The PDK used here is IHP SG13G2 with a modified .lib file: the timing, capacitance and power values were changed, while the .lef, .gds and wire RC files are unchanged. All results below are for the modified .lib, and differ from what the original PDK gives.

[src/rtl/frame_pkg.sv]
// Shared frame-memory definitions: {y, x} address layout and the pixel beat format
// used by the frame writers and by binary_frame_reader.
package frame_pkg;

    localparam int ADDR_W = 19;
    localparam int X_W    = 10;
    localparam int Y_W    = 9;

    typedef enum logic [1:0] {IDLE, FETCH, DRAIN, FINISH} reader_state_t;

    typedef struct packed {
        logic           pixel;
        logic [X_W-1:0] x;
        logic [Y_W-1:0] y;
        logic           eol;
        logic           last;
    } pixel_beat_t;

    // Beat metadata that rides along the read-latency pipe ahead of the pixel value.
    typedef struct packed {
        logic [X_W-1:0] x;
        logic [Y_W-1:0] y;
        logic           eol;
        logic           last;
    } beat_tag_t;

    function automatic logic [ADDR_W-1:0] pack_addr(input logic [Y_W-1:0] y,
                                                    input logic [X_W-1:0] x);
        return {y, x};
    endfunction

endpackage

[src/rtl/beat_fifo.sv]
// Small synchronous FIFO of pixel beats; any DEPTH >= 2, push and pop may coincide
// when full (pop when empty is ignored).
module beat_fifo
    import frame_pkg::*;
#(
    parameter int DEPTH = 4
) (
    input  logic        clk,
    input  logic        reset,
    input  logic        push,
    input  pixel_beat_t push_data,
    input  logic        pop,
    output pixel_beat_t pop_data,
    output logic        empty,
    output logic        full
);
    localparam int PW = $clog2(DEPTH);
    localparam int CW = $clog2(DEPTH + 1);

    pixel_beat_t   mem_q [DEPTH];
    logic [PW-1:0] wr_q, wr_d, rd_q, rd_d;
    logic [CW-1:0] cnt_q, cnt_d;
    logic          do_push, do_pop;

    always_comb begin
        empty   = (cnt_q == '0);
        full    = (cnt_q == CW'(DEPTH));
        do_pop  = pop && !empty;
        do_push = push && (!full || do_pop);
        wr_d    = wr_q;
        rd_d    = rd_q;
        if (do_push) wr_d = (wr_q == PW'(DEPTH - 1)) ? '0 : wr_q + 1'b1;
        if (do_pop)  rd_d = (rd_q == PW'(DEPTH - 1)) ? '0 : rd_q + 1'b1;
        cnt_d   = cnt_q + CW'(do_push) - CW'(do_pop);
    end

    always_ff @(posedge clk or negedge reset) begin
        if (!reset) begin
            wr_q  <= '0;
            rd_q  <= '0;
            cnt_q <= '0;
        end else begin
            wr_q  <= wr_d;
            rd_q  <= rd_d;
            cnt_q <= cnt_d;
        end
    end

    always_ff @(posedge clk) begin
        if (do_push) mem_q[wr_q] <= push_data;
    end

    assign pop_data = mem_q[rd_q];

endmodule

[src/rtl/binary_frame_reader.sv]
// Streams a 1-bpp frame from memory in raster order as a valid/ready beat stream,
// using credit-based read issue so the output FIFO can never overflow.
module binary_frame_reader
    import frame_pkg::*;
#(
    parameter int WIDTH        = 640,
    parameter int HEIGHT       = 480,
    parameter int READ_LATENCY = 2
) (
    input  logic              clk,
    input  logic              reset,
    input  logic              start,
    output logic              busy,
    output logic              done,
    output logic [ADDR_W-1:0] read_addr,
    output logic              read_en,
    input  logic              read_data,
    output logic              out_valid,
    input  logic              out_ready,
    output logic              out_pixel,
    output logic [X_W-1:0]    out_x,
    output logic [Y_W-1:0]    out_y,
    output logic              out_eol,
    output logic              out_last
);
    localparam int FIFO_DEPTH = READ_LATENCY + 2;
    localparam int CW         = $clog2(FIFO_DEPTH + 1);

    reader_state_t         state_q, state_d;
    logic [X_W-1:0]        fx_q, fx_d, ix;
    logic [Y_W-1:0]        fy_q, fy_d, iy;
    logic [CW-1:0]         credits_q, credits_d;
    logic                  read_en_q, read_en_d;
    logic [ADDR_W-1:0]     read_addr_q, read_addr_d;
    logic                  busy_q, busy_d, done_q, done_d;
    logic [READ_LATENCY-1:0] vld_q, vld_d;
    logic                  issue, pop, fifo_empty, fifo_full_unused;
    beat_tag_t             tag_q [READ_LATENCY];
    pixel_beat_t           push_beat, head;

    assign pop = out_valid && out_ready;

    always_comb begin
        state_d     = state_q;
        fx_d        = fx_q;
        fy_d        = fy_q;
        busy_d      = busy_q;
        done_d      = 1'b0;
        read_en_d   = 1'b0;
        read_addr_d = read_addr_q;
        issue       = 1'b0;
        ix          = fx_q;
        iy          = fy_q;
        credits_d   = credits_q - CW'(read_en_q) + CW'(pop);
        vld_d[0]    = read_en_q;
        for (int i = 1; i < READ_LATENCY; i++) vld_d[i] = vld_q[i-1];

        case (state_q)
            IDLE: if (start) begin
                issue  = 1'b1;
                ix     = '0;
                iy     = '0;
                busy_d = 1'b1;
            end
            FETCH:  issue = (credits_d != '0);
            DRAIN: if (pop && out_last) begin
                state_d = FINISH;
                busy_d  = 1'b0;
                done_d  = 1'b1;
            end
            FINISH: state_d = IDLE;
            default: state_d = IDLE;
        endcase

        // fx/fy always hold the next coordinate to fetch
        if (issue) begin
            read_en_d   = 1'b1;
            read_addr_d = pack_addr(iy, ix);
            if (ix == X_W'(WIDTH - 1)) begin
                fx_d = '0;
                fy_d = iy + 1'b1;
            end else begin
                fx_d = ix + 1'b1;
                fy_d = iy;
            end
            state_d = (ix == X_W'(WIDTH - 1) && iy == Y_W'(HEIGHT - 1)) ? DRAIN : FETCH;
        end
    end

    always_ff @(posedge clk or negedge reset) begin
        if (!reset) begin
            state_q     <= IDLE;
            fx_q        <= '0;
            fy_q        <= '0;
            credits_q   <= CW'(FIFO_DEPTH);
            read_en_q   <= 1'b0;
            read_addr_q <= '0;
            busy_q      <= 1'b0;
            done_q      <= 1'b0;
            vld_q       <= '0;
        end else begin
            state_q     <= state_d;
            fx_q        <= fx_d;
            fy_q        <= fy_d;
            credits_q   <= credits_d;
            read_en_q   <= read_en_d;
            read_addr_q <= read_addr_d;
            busy_q      <= busy_d;
            done_q      <= done_d;
            vld_q       <= vld_d;
        end
    end

    always_ff @(posedge clk) begin
        tag_q[0] <= '{x:    read_addr_q[X_W-1:0],
                      y:    read_addr_q[ADDR_W-1:X_W],
                      eol:  read_addr_q[X_W-1:0] == X_W'(WIDTH - 1),
                      last: read_addr_q == pack_addr(Y_W'(HEIGHT - 1), X_W'(WIDTH - 1))};
        for (int i = 1; i < READ_LATENCY; i++) tag_q[i] <= tag_q[i-1];
    end

    assign push_beat = '{pixel: read_data,
                         x:     tag_q[READ_LATENCY-1].x,
                         y:     tag_q[READ_LATENCY-1].y,
                         eol:   tag_q[READ_LATENCY-1].eol,
                         last:  tag_q[READ_LATENCY-1].last};

    beat_fifo #(.DEPTH(FIFO_DEPTH)) u_fifo (
        .clk       (clk),
        .reset     (reset),
        .push      (vld_q[READ_LATENCY-1]),
        .push_data (push_beat),
        .pop       (pop),
        .pop_data  (head),
        .empty     (fifo_empty),
        .full      (fifo_full_unused)
    );

    // Payload is masked so every output reads 0 whenever no beat is presented
    assign out_valid = !fifo_empty;
    assign out_pixel = out_valid & head.pixel;
    assign out_x     = out_valid ? head.x : '0;
    assign out_y     = out_valid ? head.y : '0;
    assign out_eol   = out_valid & head.eol;
    assign out_last  = out_valid & head.last;
    assign busy      = busy_q;
    assign done      = done_q;
    assign read_en   = read_en_q;
    assign read_addr = read_addr_q;

endmodule

[config.mk]
export PLATFORM = ihp-sg13g2
export DESIGN_NAME = binary_frame_reader
export DESIGN_NICKNAME = d
export VERILOG_FILES = /design/src/rtl/frame_pkg.sv /design/src/rtl/beat_fifo.sv /design/src/rtl/binary_frame_reader.sv
export SDC_FILE = /design/constraint.sdc
export NUM_CORES = 1
export LEC_CHECK = 0
export ABC_AREA = 1
export BUFFER_PORTS_ARGS = -buffer_cell sg13g2_buf_2
export CAP_MARGIN = 10
export CORE_ASPECT_RATIO = 0.75
export CORE_MARGIN = 30
export CORE_UTILIZATION = 25
export DETAILED_ROUTE_END_ITERATION = 8
export GPL_TIMING_DRIVEN = 0
export LIB_FILES = /design/modified/sg13g2_stdcell_typ_1p20V_25C.lib
export PLACE_DENSITY = 0.42
export RECOVER_POWER = 100
export SKIP_LAST_GASP = 1
export SLEW_MARGIN = 10
export SYNTH_ARGS = -nofsm -noshare
export SYNTH_HDL_FRONTEND = slang
export SYNTH_SLANG_ARGS = --single-unit
export TNS_END_PERCENT = 30
[constraint.sdc]
create_clock -name clk -period 3.5 [get_ports clk]
set_input_delay 0.35 -clock clk [delete_from_list [all_inputs] [get_ports clk]]
set_output_delay 0.35 -clock clk [all_outputs]
set_load 0.02 [all_outputs]
[ihp-sg13g2_excerpts/config.mk]
# From ihp-sg13g2/config.mk (excerpt)
# The design's config.mk overrides what is set with ?=.
export DONT_USE_CELLS += \
sg13g2_lgcp_1 \
sg13g2_sighold \
sg13g2_slgcp_1 \
sg13g2_dfrbp_2
export IO_PLACER_V ?= Metal2
export IO_PLACER_H ?= Metal3
export CORE_MARGIN ?= 17.5
export PLACE_DENSITY ?= 0.65
export MIN_ROUTING_LAYER    ?= Metal2
export MAX_ROUTING_LAYER    ?= Metal5
[ihp-sg13g2_excerpts/tech.lef]
# From ihp-sg13g2/lef/sg13g2_tech.lef (excerpt)
LAYER Metal1
  TYPE ROUTING ;
  DIRECTION HORIZONTAL ;
  PITCH 0.42 ;
  WIDTH 0.16 ;
END Metal1
LAYER Metal2
  TYPE ROUTING ;
  DIRECTION VERTICAL ;
  PITCH 0.48 ;
  WIDTH 0.20 ;
END Metal2
LAYER Metal3
  TYPE ROUTING ;
  DIRECTION HORIZONTAL ;
  PITCH 0.42 ;
  WIDTH 0.20 ;
END Metal3
LAYER Metal4
  TYPE ROUTING ;
  DIRECTION VERTICAL ;
  PITCH 0.48 ;
  WIDTH 0.20 ;
END Metal4
LAYER Metal5
  TYPE ROUTING ;
  DIRECTION HORIZONTAL ;
  PITCH 0.42 ;
  WIDTH 0.20 ;
END Metal5
# From ihp-sg13g2/lef/sg13g2_stdcell.lef (excerpt)
SITE CoreSite
  CLASS CORE ;
  SIZE 0.48 BY 3.78 ;
END CoreSite
[ihp-sg13g2_excerpts/setRC.tcl]
# From ihp-sg13g2/setRC.tcl (excerpt)
# kohm/um and pF/um, for estimates until the routed wires are extracted.
set_layer_rc -layer Metal2 -resistance 2.53519E-03 -capacitance 1.69121E-04
set_layer_rc -layer Metal3 -resistance 1.54329E-03 -capacitance 1.82832E-04
set_layer_rc -layer Metal4 -resistance 6.31424E-04 -capacitance 1.66454E-04
set_layer_rc -layer Metal5 -resistance 6.84051E-04 -capacitance 8.57431E-05
set_wire_rc -signal -resistance 2.07259E-03 -capacitance 1.73072E-04
set_wire_rc -clock -resistance 2.48603E-03 -capacitance 1.44812E-04
[ihp-sg13g2_excerpts/modified/cells.lib]
/* modified .lib: these are not the original PDK's values */
/* Excerpt of the modified library that the flow read. Cells: for some kinds of gate, the type with
   the most instances after synthesis. It also covers part of the worst setup path after synthesis.
   Delay tables are given for some arcs of that path, cut to the rows and columns near its slews and
   loads. Where several tables fit an arc's edges, the slowest sets its delay; tables that set no
   delay on this path are left out. Further tables are examples, with their first few index points
   only. Everything else is left out. */
/* /design/modified/sg13g2_stdcell_typ_1p20V_25C.lib (modified) */
library (sg13g2_stdcell_typ_1p20V_25C) {
  delay_model : table_lookup;
  capacitive_load_unit (1,pf);
  leakage_power_unit : "1pW";
  time_unit : "1ns";
  voltage_unit : "1V";
  input_threshold_pct_fall : 50;
  input_threshold_pct_rise : 50;
  nom_voltage : 1.2;
  output_threshold_pct_fall : 50;
  output_threshold_pct_rise : 50;
  slew_lower_threshold_pct_fall : 20;
  slew_lower_threshold_pct_rise : 20;
  slew_upper_threshold_pct_fall : 80;
  slew_upper_threshold_pct_rise : 80;
  power_lut_template (POWER_7x7ds1) {
    variable_1 : input_transition_time;
    variable_2 : total_output_net_capacitance;
  }
  lu_table_template (TIMING_DELAY_7x7ds1) {
    variable_1 : input_net_transition;
    variable_2 : total_output_net_capacitance;
  }
  power_lut_template (passive_POWER_7x1ds1) {
    variable_1 : input_transition_time;
  }
  cell (sg13g2_a21oi_1) {
    area : 9.072;
    cell_leakage_power : 187.742;
    pin (Y) {
      direction : "output";
      function : "!((A1*A2)+B1)";
    }
    pin (A1) {
      direction : "input";
      capacitance : 0.0036167;
    }
    pin (A2) {
      direction : "input";
      capacitance : 0.00365939;
    }
    pin (B1) {
      direction : "input";
      capacitance : 0.00345395;
    }
  }
  cell (sg13g2_a21oi_2) {
    area : 14.5152;
    pin (Y) {
      direction : "output";
      function : "!((A1*A2)+B1)";
      timing () {
        related_pin : "A1";
        timing_sense : negative_unate;
        timing_type : combinational;
        cell_fall (TIMING_DELAY_7x7ds1) {
          index_1 ("0.0186, 0.0966, 0.174");
          index_2 ("0.001, 0.0468");
          values ( \
            "0.0292365, 0.108239", \
            "0.0516164, 0.142285", \
            "0.0653389, 0.172116" \
          );
        }
      }
    }
    pin (A1) {
      direction : "input";
      capacitance : 0.00697565;
    }
    pin (A2) {
      direction : "input";
      capacitance : 0.00729634;
    }
    pin (B1) {
      direction : "input";
      capacitance : 0.00676813;
    }
  }
  cell (sg13g2_and3_1) {
    area : 12.7008;
    cell_leakage_power : 153.995;
    pin (X) {
      direction : "output";
      function : "(A*B*C)";
      timing () {
        related_pin : "A";
        timing_sense : positive_unate;
        timing_type : combinational;
        cell_rise (TIMING_DELAY_7x7ds1) {
          index_1 ("0.0186, 0.0966");
          index_2 ("0.001, 0.0234, 0.039");
          values ( \
            "0.121366, 0.223436, 0.282786", \
            "0.164295, 0.267054, 0.326793" \
          );
        }
      }
    }
    pin (A) {
      direction : "input";
      capacitance : 0.00294144;
    }
    pin (B) {
      direction : "input";
      capacitance : 0.00291672;
    }
    pin (C) {
      direction : "input";
      capacitance : 0.00292608;
    }
  }
  cell (sg13g2_buf_1) {
    area : 7.2576;
    cell_leakage_power : 123.555;
    pin (X) {
      direction : "output";
      function : "A";
    }
    pin (A) {
      direction : "input";
      capacitance : 0.00294241;
    }
  }
  cell (sg13g2_buf_8) {
    area : 23.5872;
    pin (X) {
      direction : "output";
      function : "A";
      timing () {
        related_pin : "A";
        timing_sense : positive_unate;
        timing_type : combinational;
        cell_fall (TIMING_DELAY_7x7ds1) {
          index_1 ("0.0966, 0.174");
          index_2 ("0.001, 0.1872, 0.312");
          values ( \
            "0.103204, 0.17196, 0.208811", \
            "0.128685, 0.19967, 0.236536" \
          );
        }
      }
    }
    pin (A) {
      direction : "input";
      capacitance : 0.0111355;
    }
  }
  cell (sg13g2_dfrbpq_1) {
    area : 48.9888;
    cell_leakage_power : 816.826;
    pin (Q) {
      direction : "output";
      function : "IQ";
      timing () {
        related_pin : "CLK";
        timing_sense : non_unate;
        timing_type : rising_edge;
        cell_fall (TIMING_DELAY_7x7ds1) {
          index_1 ("0.0186, 0.0966, 0.174");
          index_2 ("0.001, 0.0234");
          values ( \
            "0.165085, 0.223756", \
            "0.205327, 0.264133", \
            "0.232379, 0.291154" \
          );
        }
      }
    }
    pin (CLK) {
      direction : "input";
      capacitance : 0.00332362;
      internal_power () {
        rise_power (passive_POWER_7x1ds1) {
          index_1 ("0.0186, 0.0966");
          values ( \
            "0.0143608, 0.0138587" \
          );
        }
      }
    }
    pin (D) {
      direction : "input";
      capacitance : 0.00170354;
    }
    pin (RESET_B) {
      direction : "input";
      capacitance : 0.00610399;
    }
    ff (IQ,IQN) {
      clear : "RESET_B'";
      clocked_on : "CLK";
      next_state : "D";
    }
  }
  cell (sg13g2_inv_1) {
    area : 5.4432;
    cell_leakage_power : 90.0946;
    pin (Y) {
      direction : "output";
      function : "!(A)";
      timing () {
        related_pin : "A";
        timing_sense : negative_unate;
        timing_type : combinational;
        cell_rise (TIMING_DELAY_7x7ds1) {
          index_1 ("0.0186, 0.0966");
          index_2 ("0.001, 0.0234");
          values ( \
            "0.0252946, 0.104423", \
            "0.0489951, 0.156676" \
          );
        }
      }
    }
    pin (A) {
      direction : "input";
      capacitance : 0.00318287;
    }
  }
  cell (sg13g2_nand2_1) {
    area : 7.2576;
    cell_leakage_power : 95.0574;
    pin (Y) {
      direction : "output";
      function : "!(A*B)";
      internal_power () {
        related_pin : "B";
        rise_power (POWER_7x7ds1) {
          index_1 ("0.0186, 0.0966");
          index_2 ("0.001, 0.0234");
          values ( \
            "0.00222505, 0.00239335", \
            "0.00205104, 0.00223807" \
          );
        }
      }
    }
    pin (A) {
      direction : "input";
      capacitance : 0.00297251;
    }
    pin (B) {
      direction : "input";
      capacitance : 0.00306746;
    }
  }
  cell (sg13g2_nand2_2) {
    area : 10.8864;
    pin (Y) {
      direction : "output";
      function : "!(A*B)";
      timing () {
        related_pin : "A";
        timing_sense : negative_unate;
        timing_type : combinational;
        cell_rise (TIMING_DELAY_7x7ds1) {
          index_1 ("0.174, 0.3294");
          index_2 ("0.001, 0.0468, 0.078");
          values ( \
            "0.0445691, 0.151556, 0.198232", \
            "0.05455, 0.200275, 0.259072" \
          );
        }
      }
    }
    pin (A) {
      direction : "input";
      capacitance : 0.00575937;
    }
    pin (B) {
      direction : "input";
      capacitance : 0.00588452;
    }
  }
  cell (sg13g2_nor2_1) {
    area : 7.2576;
    cell_leakage_power : 87.0697;
    pin (Y) {
      direction : "output";
      function : "!(A+B)";
    }
    pin (A) {
      direction : "input";
      capacitance : 0.00285824;
    }
    pin (B) {
      direction : "input";
      capacitance : 0.00274392;
    }
  }
  cell (sg13g2_nor2_2) {
    area : 10.8864;
    pin (Y) {
      direction : "output";
      function : "!(A+B)";
      timing () {
        related_pin : "B";
        timing_sense : negative_unate;
        timing_type : combinational;
        cell_rise (TIMING_DELAY_7x7ds1) {
          index_1 ("0.0186, 0.0966");
          index_2 ("0.001, 0.0234, 0.039");
          values ( \
            "0.0347882, 0.111235, 0.162372", \
            "0.0577751, 0.149231, 0.201516" \
          );
        }
      }
    }
    pin (A) {
      direction : "input";
      capacitance : 0.00545512;
    }
    pin (B) {
      direction : "input";
      capacitance : 0.00526806;
    }
  }
  cell (sg13g2_o21ai_1) {
    area : 9.072;
    cell_leakage_power : 164.632;
    pin (Y) {
      direction : "output";
      function : "!((A1+A2)*B1)";
      timing () {
        related_pin : "A1";
        timing_sense : negative_unate;
        timing_type : combinational;
        cell_rise (TIMING_DELAY_7x7ds1) {
          index_1 ("0.0186, 0.0966");
          index_2 ("0.001, 0.0234, 0.039");
          values ( \
            "0.0748625, 0.250462, 0.370702", \
            "0.10679, 0.286756, 0.407313" \
          );
        }
      }
      internal_power () {
        related_pin : "B1";
        rise_power (POWER_7x7ds1) {
          index_1 ("0.0186, 0.0966, 0.174");
          index_2 ("0.001, 0.0234, 0.039");
          values ( \
            "0.00170888, 0.00222709, 0.0022194", \
            "0.00155412, 0.00198893, 0.00202825", \
            "0.00170374, 0.00184296, 0.00198055" \
          );
        }
      }
    }
    pin (A1) {
      direction : "input";
      capacitance : 0.00411329;
    }
    pin (A2) {
      direction : "input";
      capacitance : 0.00407553;
    }
    pin (B1) {
      direction : "input";
      capacitance : 0.00391575;
    }
  }
  cell (sg13g2_or2_1) {
    area : 9.072;
    cell_leakage_power : 197.619;
    pin (X) {
      direction : "output";
      function : "(A+B)";
      timing () {
        related_pin : "A";
        timing_sense : positive_unate;
        timing_type : combinational;
        cell_rise (TIMING_DELAY_7x7ds1) {
          index_1 ("0.0186, 0.0966, 0.174");
          index_2 ("0.001, 0.0234, 0.039");
          values ( \
            "0.064258, 0.139469, 0.188982", \
            "0.106625, 0.182432, 0.232006", \
            "0.133947, 0.210745, 0.260272" \
          );
        }
      }
    }
    pin (A) {
      direction : "input";
      capacitance : 0.00244406;
    }
    pin (B) {
      direction : "input";
      capacitance : 0.00227415;
    }
  }
  cell (sg13g2_tiehi) {
    area : 7.2576;
    cell_leakage_power : 84.7765;
    pin (L_HI) {
      direction : "output";
      function : "1";
    }
  }
  cell (sg13g2_xnor2_1) {
    area : 14.5152;
    cell_leakage_power : 190.872;
    pin (Y) {
      direction : "output";
      function : "!(A^B)";
      timing () {
        related_pin : "B";
        timing_sense : positive_unate;
        timing_type : combinational;
        when : "A";
        cell_rise (TIMING_DELAY_7x7ds1) {
          index_1 ("0.0186, 0.0966");
          index_2 ("0.001, 0.0234");
          values ( \
            "0.104831, 0.20774", \
            "0.15451, 0.259739" \
          );
        }
      }
    }
    pin (A) {
      direction : "input";
      capacitance : 0.00612775;
    }
    pin (B) {
      direction : "input";
      capacitance : 0.00554626;
    }
  }
}
(results with the modified .lib)
======== Use of the excerpt's cells after synthesis ========
instances and area
  library cell                   count  area (um2)
  dfrbpq_1                       185    9,062.9
  nand2_1                        118    856.4
  o21ai_1                        117    1,061.4
  inv_1                          94     511.7
  a21oi_1                        76     689.5
  nor2_1                         49     355.6
  buf_1                          39     283.0
  xnor2_1                        15     217.7
  nand2_2                        5      54.4
  buf_8                          3      70.8
  or2_1                          2      18.1
  a21oi_2                        1      14.5
  and3_1                         1      12.7
  nor2_2                         1      10.9
  tiehi                          1      7.3
  types not in the excerpt (14)  112    1,083.0
  all cells                      819    14,310.0

======== Slew, load and delay along the worst setup path after synthesis ========
Ideal clock, no wire load.
start of the path
  path kind ............................... register to register
  clock arrival at the launching flip-flop .. 0.0000 ns
arcs
  library cell  timing arc  edge in and out  input slew (ns)  fanout  load (pF)  cell delay (ns)
  dfrbpq_1      CLK->Q      rise->fall       0.0000           4       0.0176     0.1990
  inv_1         A->Y        fall->rise       0.0665           2       0.0062     0.0621
  nand3b_1      B->Y        rise->fall       0.0519           3       0.0288     0.2223
  nand2_2       A->Y        fall->rise       0.2395           5       0.0175     0.0933
  nand2_2       A->Y        rise->fall       0.0776           4       0.0174     0.0793
  xnor2_1       B->Y        fall->fall       0.0697           1       0.0055     0.1719
  xnor2_1       B->Y        fall->fall       0.0867           2       0.0068     0.1914
  nor2_2        B->Y        fall->rise       0.0960           1       0.0069     0.0817
  a21oi_2       A1->Y       rise->fall       0.0671           8       0.0327     0.1029
  inv_4         A->Y        fall->rise       0.1008           9       0.0368     0.0849
  nand2_2       A->Y        rise->fall       0.0707           6       0.0366     0.1216
  buf_8         A->X        fall->fall       0.1138           10      0.0383     0.1227
  nand2_1       A->Y        fall->rise       0.0340           1       0.0056     0.0380
  xnor2_1       B->Y        rise->rise       0.0396           1       0.0017     0.1214
end of the path
  data arrival time ....................... 1.6925 ns
  required time ........................... 3.3507 ns
  path slack .............................. 1.6582 ns

(results with the modified .lib)
==> results.yml <==
setup_path:
  crit_chain: "inv_1 -> nand3b_1 -> nand2_1 -> nand2_1 -> nand2_2 -> nand2_1 -> nand2_1 -> nand2_1 -> xnor2_1 -> a21oi_2 -> inv_4 -> buf_1 -> nand2_2 -> buf_1 -> buf_1 -> buf_8 -> buf_1 -> o21ai_1"
  critPathRequiredTime_ns: 3.78
  path_class: "flip-flop to flip-flop"
  start_kind: "flip-flop"
  worstPathArrival_ns: 3.23
  slowest_stage: "dfrbpq_1"
  end_kind: "flip-flop"
  max_stage_delay_ns: 0.23
  crit_fanout: 8
  critical_path.most_common_cell: "nand2_1"
run_status:
  outcome: "finished, violations left"
  violations: "fanout limit"
sta:
  slew_headroom_pct: 83.1
  period_share_pct: 84.4
  timing_hold_violations_final: 0
  drv_fanout: 1
  finalCriticalPeriod_ns: 2.95
  clock_skew_ns: 0.00984
  whs_ns: 0.151
  tightest_slew_ns: 0.424
  fin_ws_ns: 0.547
  max_freq_mhz: 339
  slew_viol_final: 0
  finalSetupTns_ns: 0
  setup_viol: 0
  grt_setup_unrepaired: "false"
place:
  routabilityCongestion: 0.479
  dpl.cell_count: 1046
  numPortBuffers: 49
  dpl_cell_area_mm2: 0.0160
  post-place-ws_ns: 0.552
  hpwl_mm: 23.5
power_and_ir_drop:
  power.total_mw: 10.1
  leakagePower_nw: 3630
  powerDensity_mw_per_mm2: 577
  vdd_drop_max_mv: 6.54
clocking:
  cts_buffer_depth: 3
  cts.clk_slew.worst_paths_ns: 0.03
  cts_setup_buffers: 0
  htree_levels: 5
  cts_tree: "done"
  cts_buffers: 49
  holdBufCountCts: 0
  cts_sinks: 185
  cts_resized: 0
  clk_latency_ns: 0.43
  root_buffer: "buf_8"
synthesis:
  synthCells: 819
  synth_seq_cells: 185
  ys_warn_count: 1
  synth_top_cells_by_area: "dfrbpq_1 63%, o21ai_1 7.4%, nand2_1 6.0%"
  yosys_most_used_dff: "dfrbpq_1"
  syn_avg_cell_area_um2: 17.5
  synth_top_area_share_pct: 63.3
  yosysSeqAreaShare_pct: 63.3
  yosysTopAreaCell: "dfrbpq_1"
  synth_area_mm2: 0.0143
  yosysUniqueCellTypes: 29
cells_and_area:
  fillers: 3752
  drive_gt1_share_pct: 6.26
  area_growth_pct: 22.1
  layout.nets: 1102
  finish.utilization_pct: 31.0
  stdcell_area_mm2: 0.0175
  n_antenna_cell: 0
  final_cells: 1102
drt:
  ant_nets: 0
  wl_per_cell_um: 27.7
  dr.first_iter.drc_count: 233
  drc: 0
  wl_mm: 30.6
  drt-pass1-iter-count: 4
  via_per_inst: 5.38
  num_vias: 5933
floorplan:
  die_h_um: 267
  die_w_um: 336
  io_pins: 50
  rows: 54
  start_util_pct: 25.4
  dieArea_mm2: 0.0898
  coreArea_mm2: 0.0563
  tap_cells: 0
grt:
  antenna_found_initial: 0
  grt_max_degree: 17
  grt_pass1_wl_mm: 46.0
  grt_usage_pct: 4.55
  grt_pass1_vias: 6489
  grt_overflow: 0
flow_run:
  cap_viol_max_count: 0
min_path:
  hold_path_class: "input port to flip-flop"
Yosys cell counts, types with 2 or more instances:
library cell	n
nor2_1	49
nor4_1	3
xnor2_1	15
nand2b_1	46
o21ai_1	117
buf_8	3
dfrbpq_1	185
nand2_1	118
a21oi_1	76
inv_4	2
a21o_1	3
nor2b_2	2
inv_1	94
nor2b_1	5
buf_1	39
nand4_1	9
or2_1	2
nand3_1	33
a22oi_1	4
nand2_2	5
kinds of logic (layout without fill, tap and decap cells):
logic type / count (synthesis) / after routing / share of synthesized area (%)
AOI/OAI and AO/OA: 201 / 201 / 12.9
xor gates and xnor gates: 15 / 15 / 1.52
buffers and inverters: 140 / 294 / 6.36
DFF: 185 / 185 / 63.3
other: 1 / 130 / 0.0507
and+or+nand+nor: 277 / 277 / 15.8
final timing paths:
kind                                      start                  end  slack, ns  cells past startpoint
worst max-delay path            u_fifo.cnt_q[1]              fy_q[2]       0.55                     18
min in group asynchronous                 reset           state_q[1]       0.46                      2
worst min-delay path                  read_data  u_fifo.mem_q[2][21]       0.15                      3
worst max register to register  u_fifo.cnt_q[1]              fy_q[2]       0.55                     18
max in group asynchronous                 reset                 busy       2.39                      4
worst min register to register      tag_q[0][3]         tag_q[0][24]       0.20                      0
flip-flops by register name, summed over array words and instances, names as in the netlist:
name,cells
busy,1
credits_q,3
done,1
fx_q,10
fy_q,9
read_addr,19
read_en,1
state_q,2
tag_q,42
u_fifo.cnt_q,3
u_fifo.mem_q,88
u_fifo.rd_q,2
u_fifo.wr_q,2
vld_q,2
worst max-delay path, delay by kind of cell, from the launching register on:
family | cells | cell delay [ns]
AOI/OAI and AO/OA | 2 | 0.35
xor gates and xnor gates | 1 | 0.21
and+or+nand+nor | 8 | 1.00
buffers and inverters | 7 | 1.01
DFF | 1 | 0.23
cell type report:
type / instances / area, um2 / area share [%]
Timing Repair Buffer: 98 / 717 / 4.10
Tie cell: 130 / 943 / 5.40
Clock buffer: 56 / 1570 / 8.97
Sequential cell: 185 / 9060 / 51.9
Buffer: 44 / 337 / 1.93
Multi-Input combinational cell: 493 / 4320 / 24.7
Inverter: 96 / 528 / 3.02
where the power goes:
part	switching [mW]	internal [mW]
sequential	0.207	4.93
combinational	1.59	0.811
clock	0.788	1.77
cells in the final DEF (no fill, tap or decap):
| master | count |
|---|---|
| a21o_1 | 3 |
| a21oi_1 | 76 |
| a21oi_2 | 1 |
| a22oi_1 | 4 |
| and3_1 | 1 |
| buf_1 | 137 |
| buf_16 | 16 |
| buf_2 | 11 |
| buf_8 | 34 |
| dfrbpq_1 | 185 |
| inv_1 | 95 |
| inv_4 | 1 |
| nand2_1 | 121 |
| nand2_2 | 2 |
| nand2b_1 | 46 |
| nand3_1 | 33 |
| nand3b_1 | 1 |
| nand4_1 | 9 |
| nor2_1 | 49 |
| nor2_2 | 1 |
| nor2b_1 | 5 |
| nor2b_2 | 2 |
| nor3_1 | 1 |
| nor3_2 | 1 |
| nor4_1 | 3 |
| o21ai_1 | 117 |
| or2_1 | 2 |
| tiehi | 130 |
| xnor2_1 | 15 |
routing by layer:
layer   vias to the layer above  wire (um)  GRT usage [%]  share of wire, %
Metal3                       39      15300           8.42                50
Metal5                        -          0              0                 0
Metal1                     3242          -              -                 -
Metal4                        0        308              0               1.0
Metal2                     2652      14900           9.88                49
(Power assumes the default switching activity.)
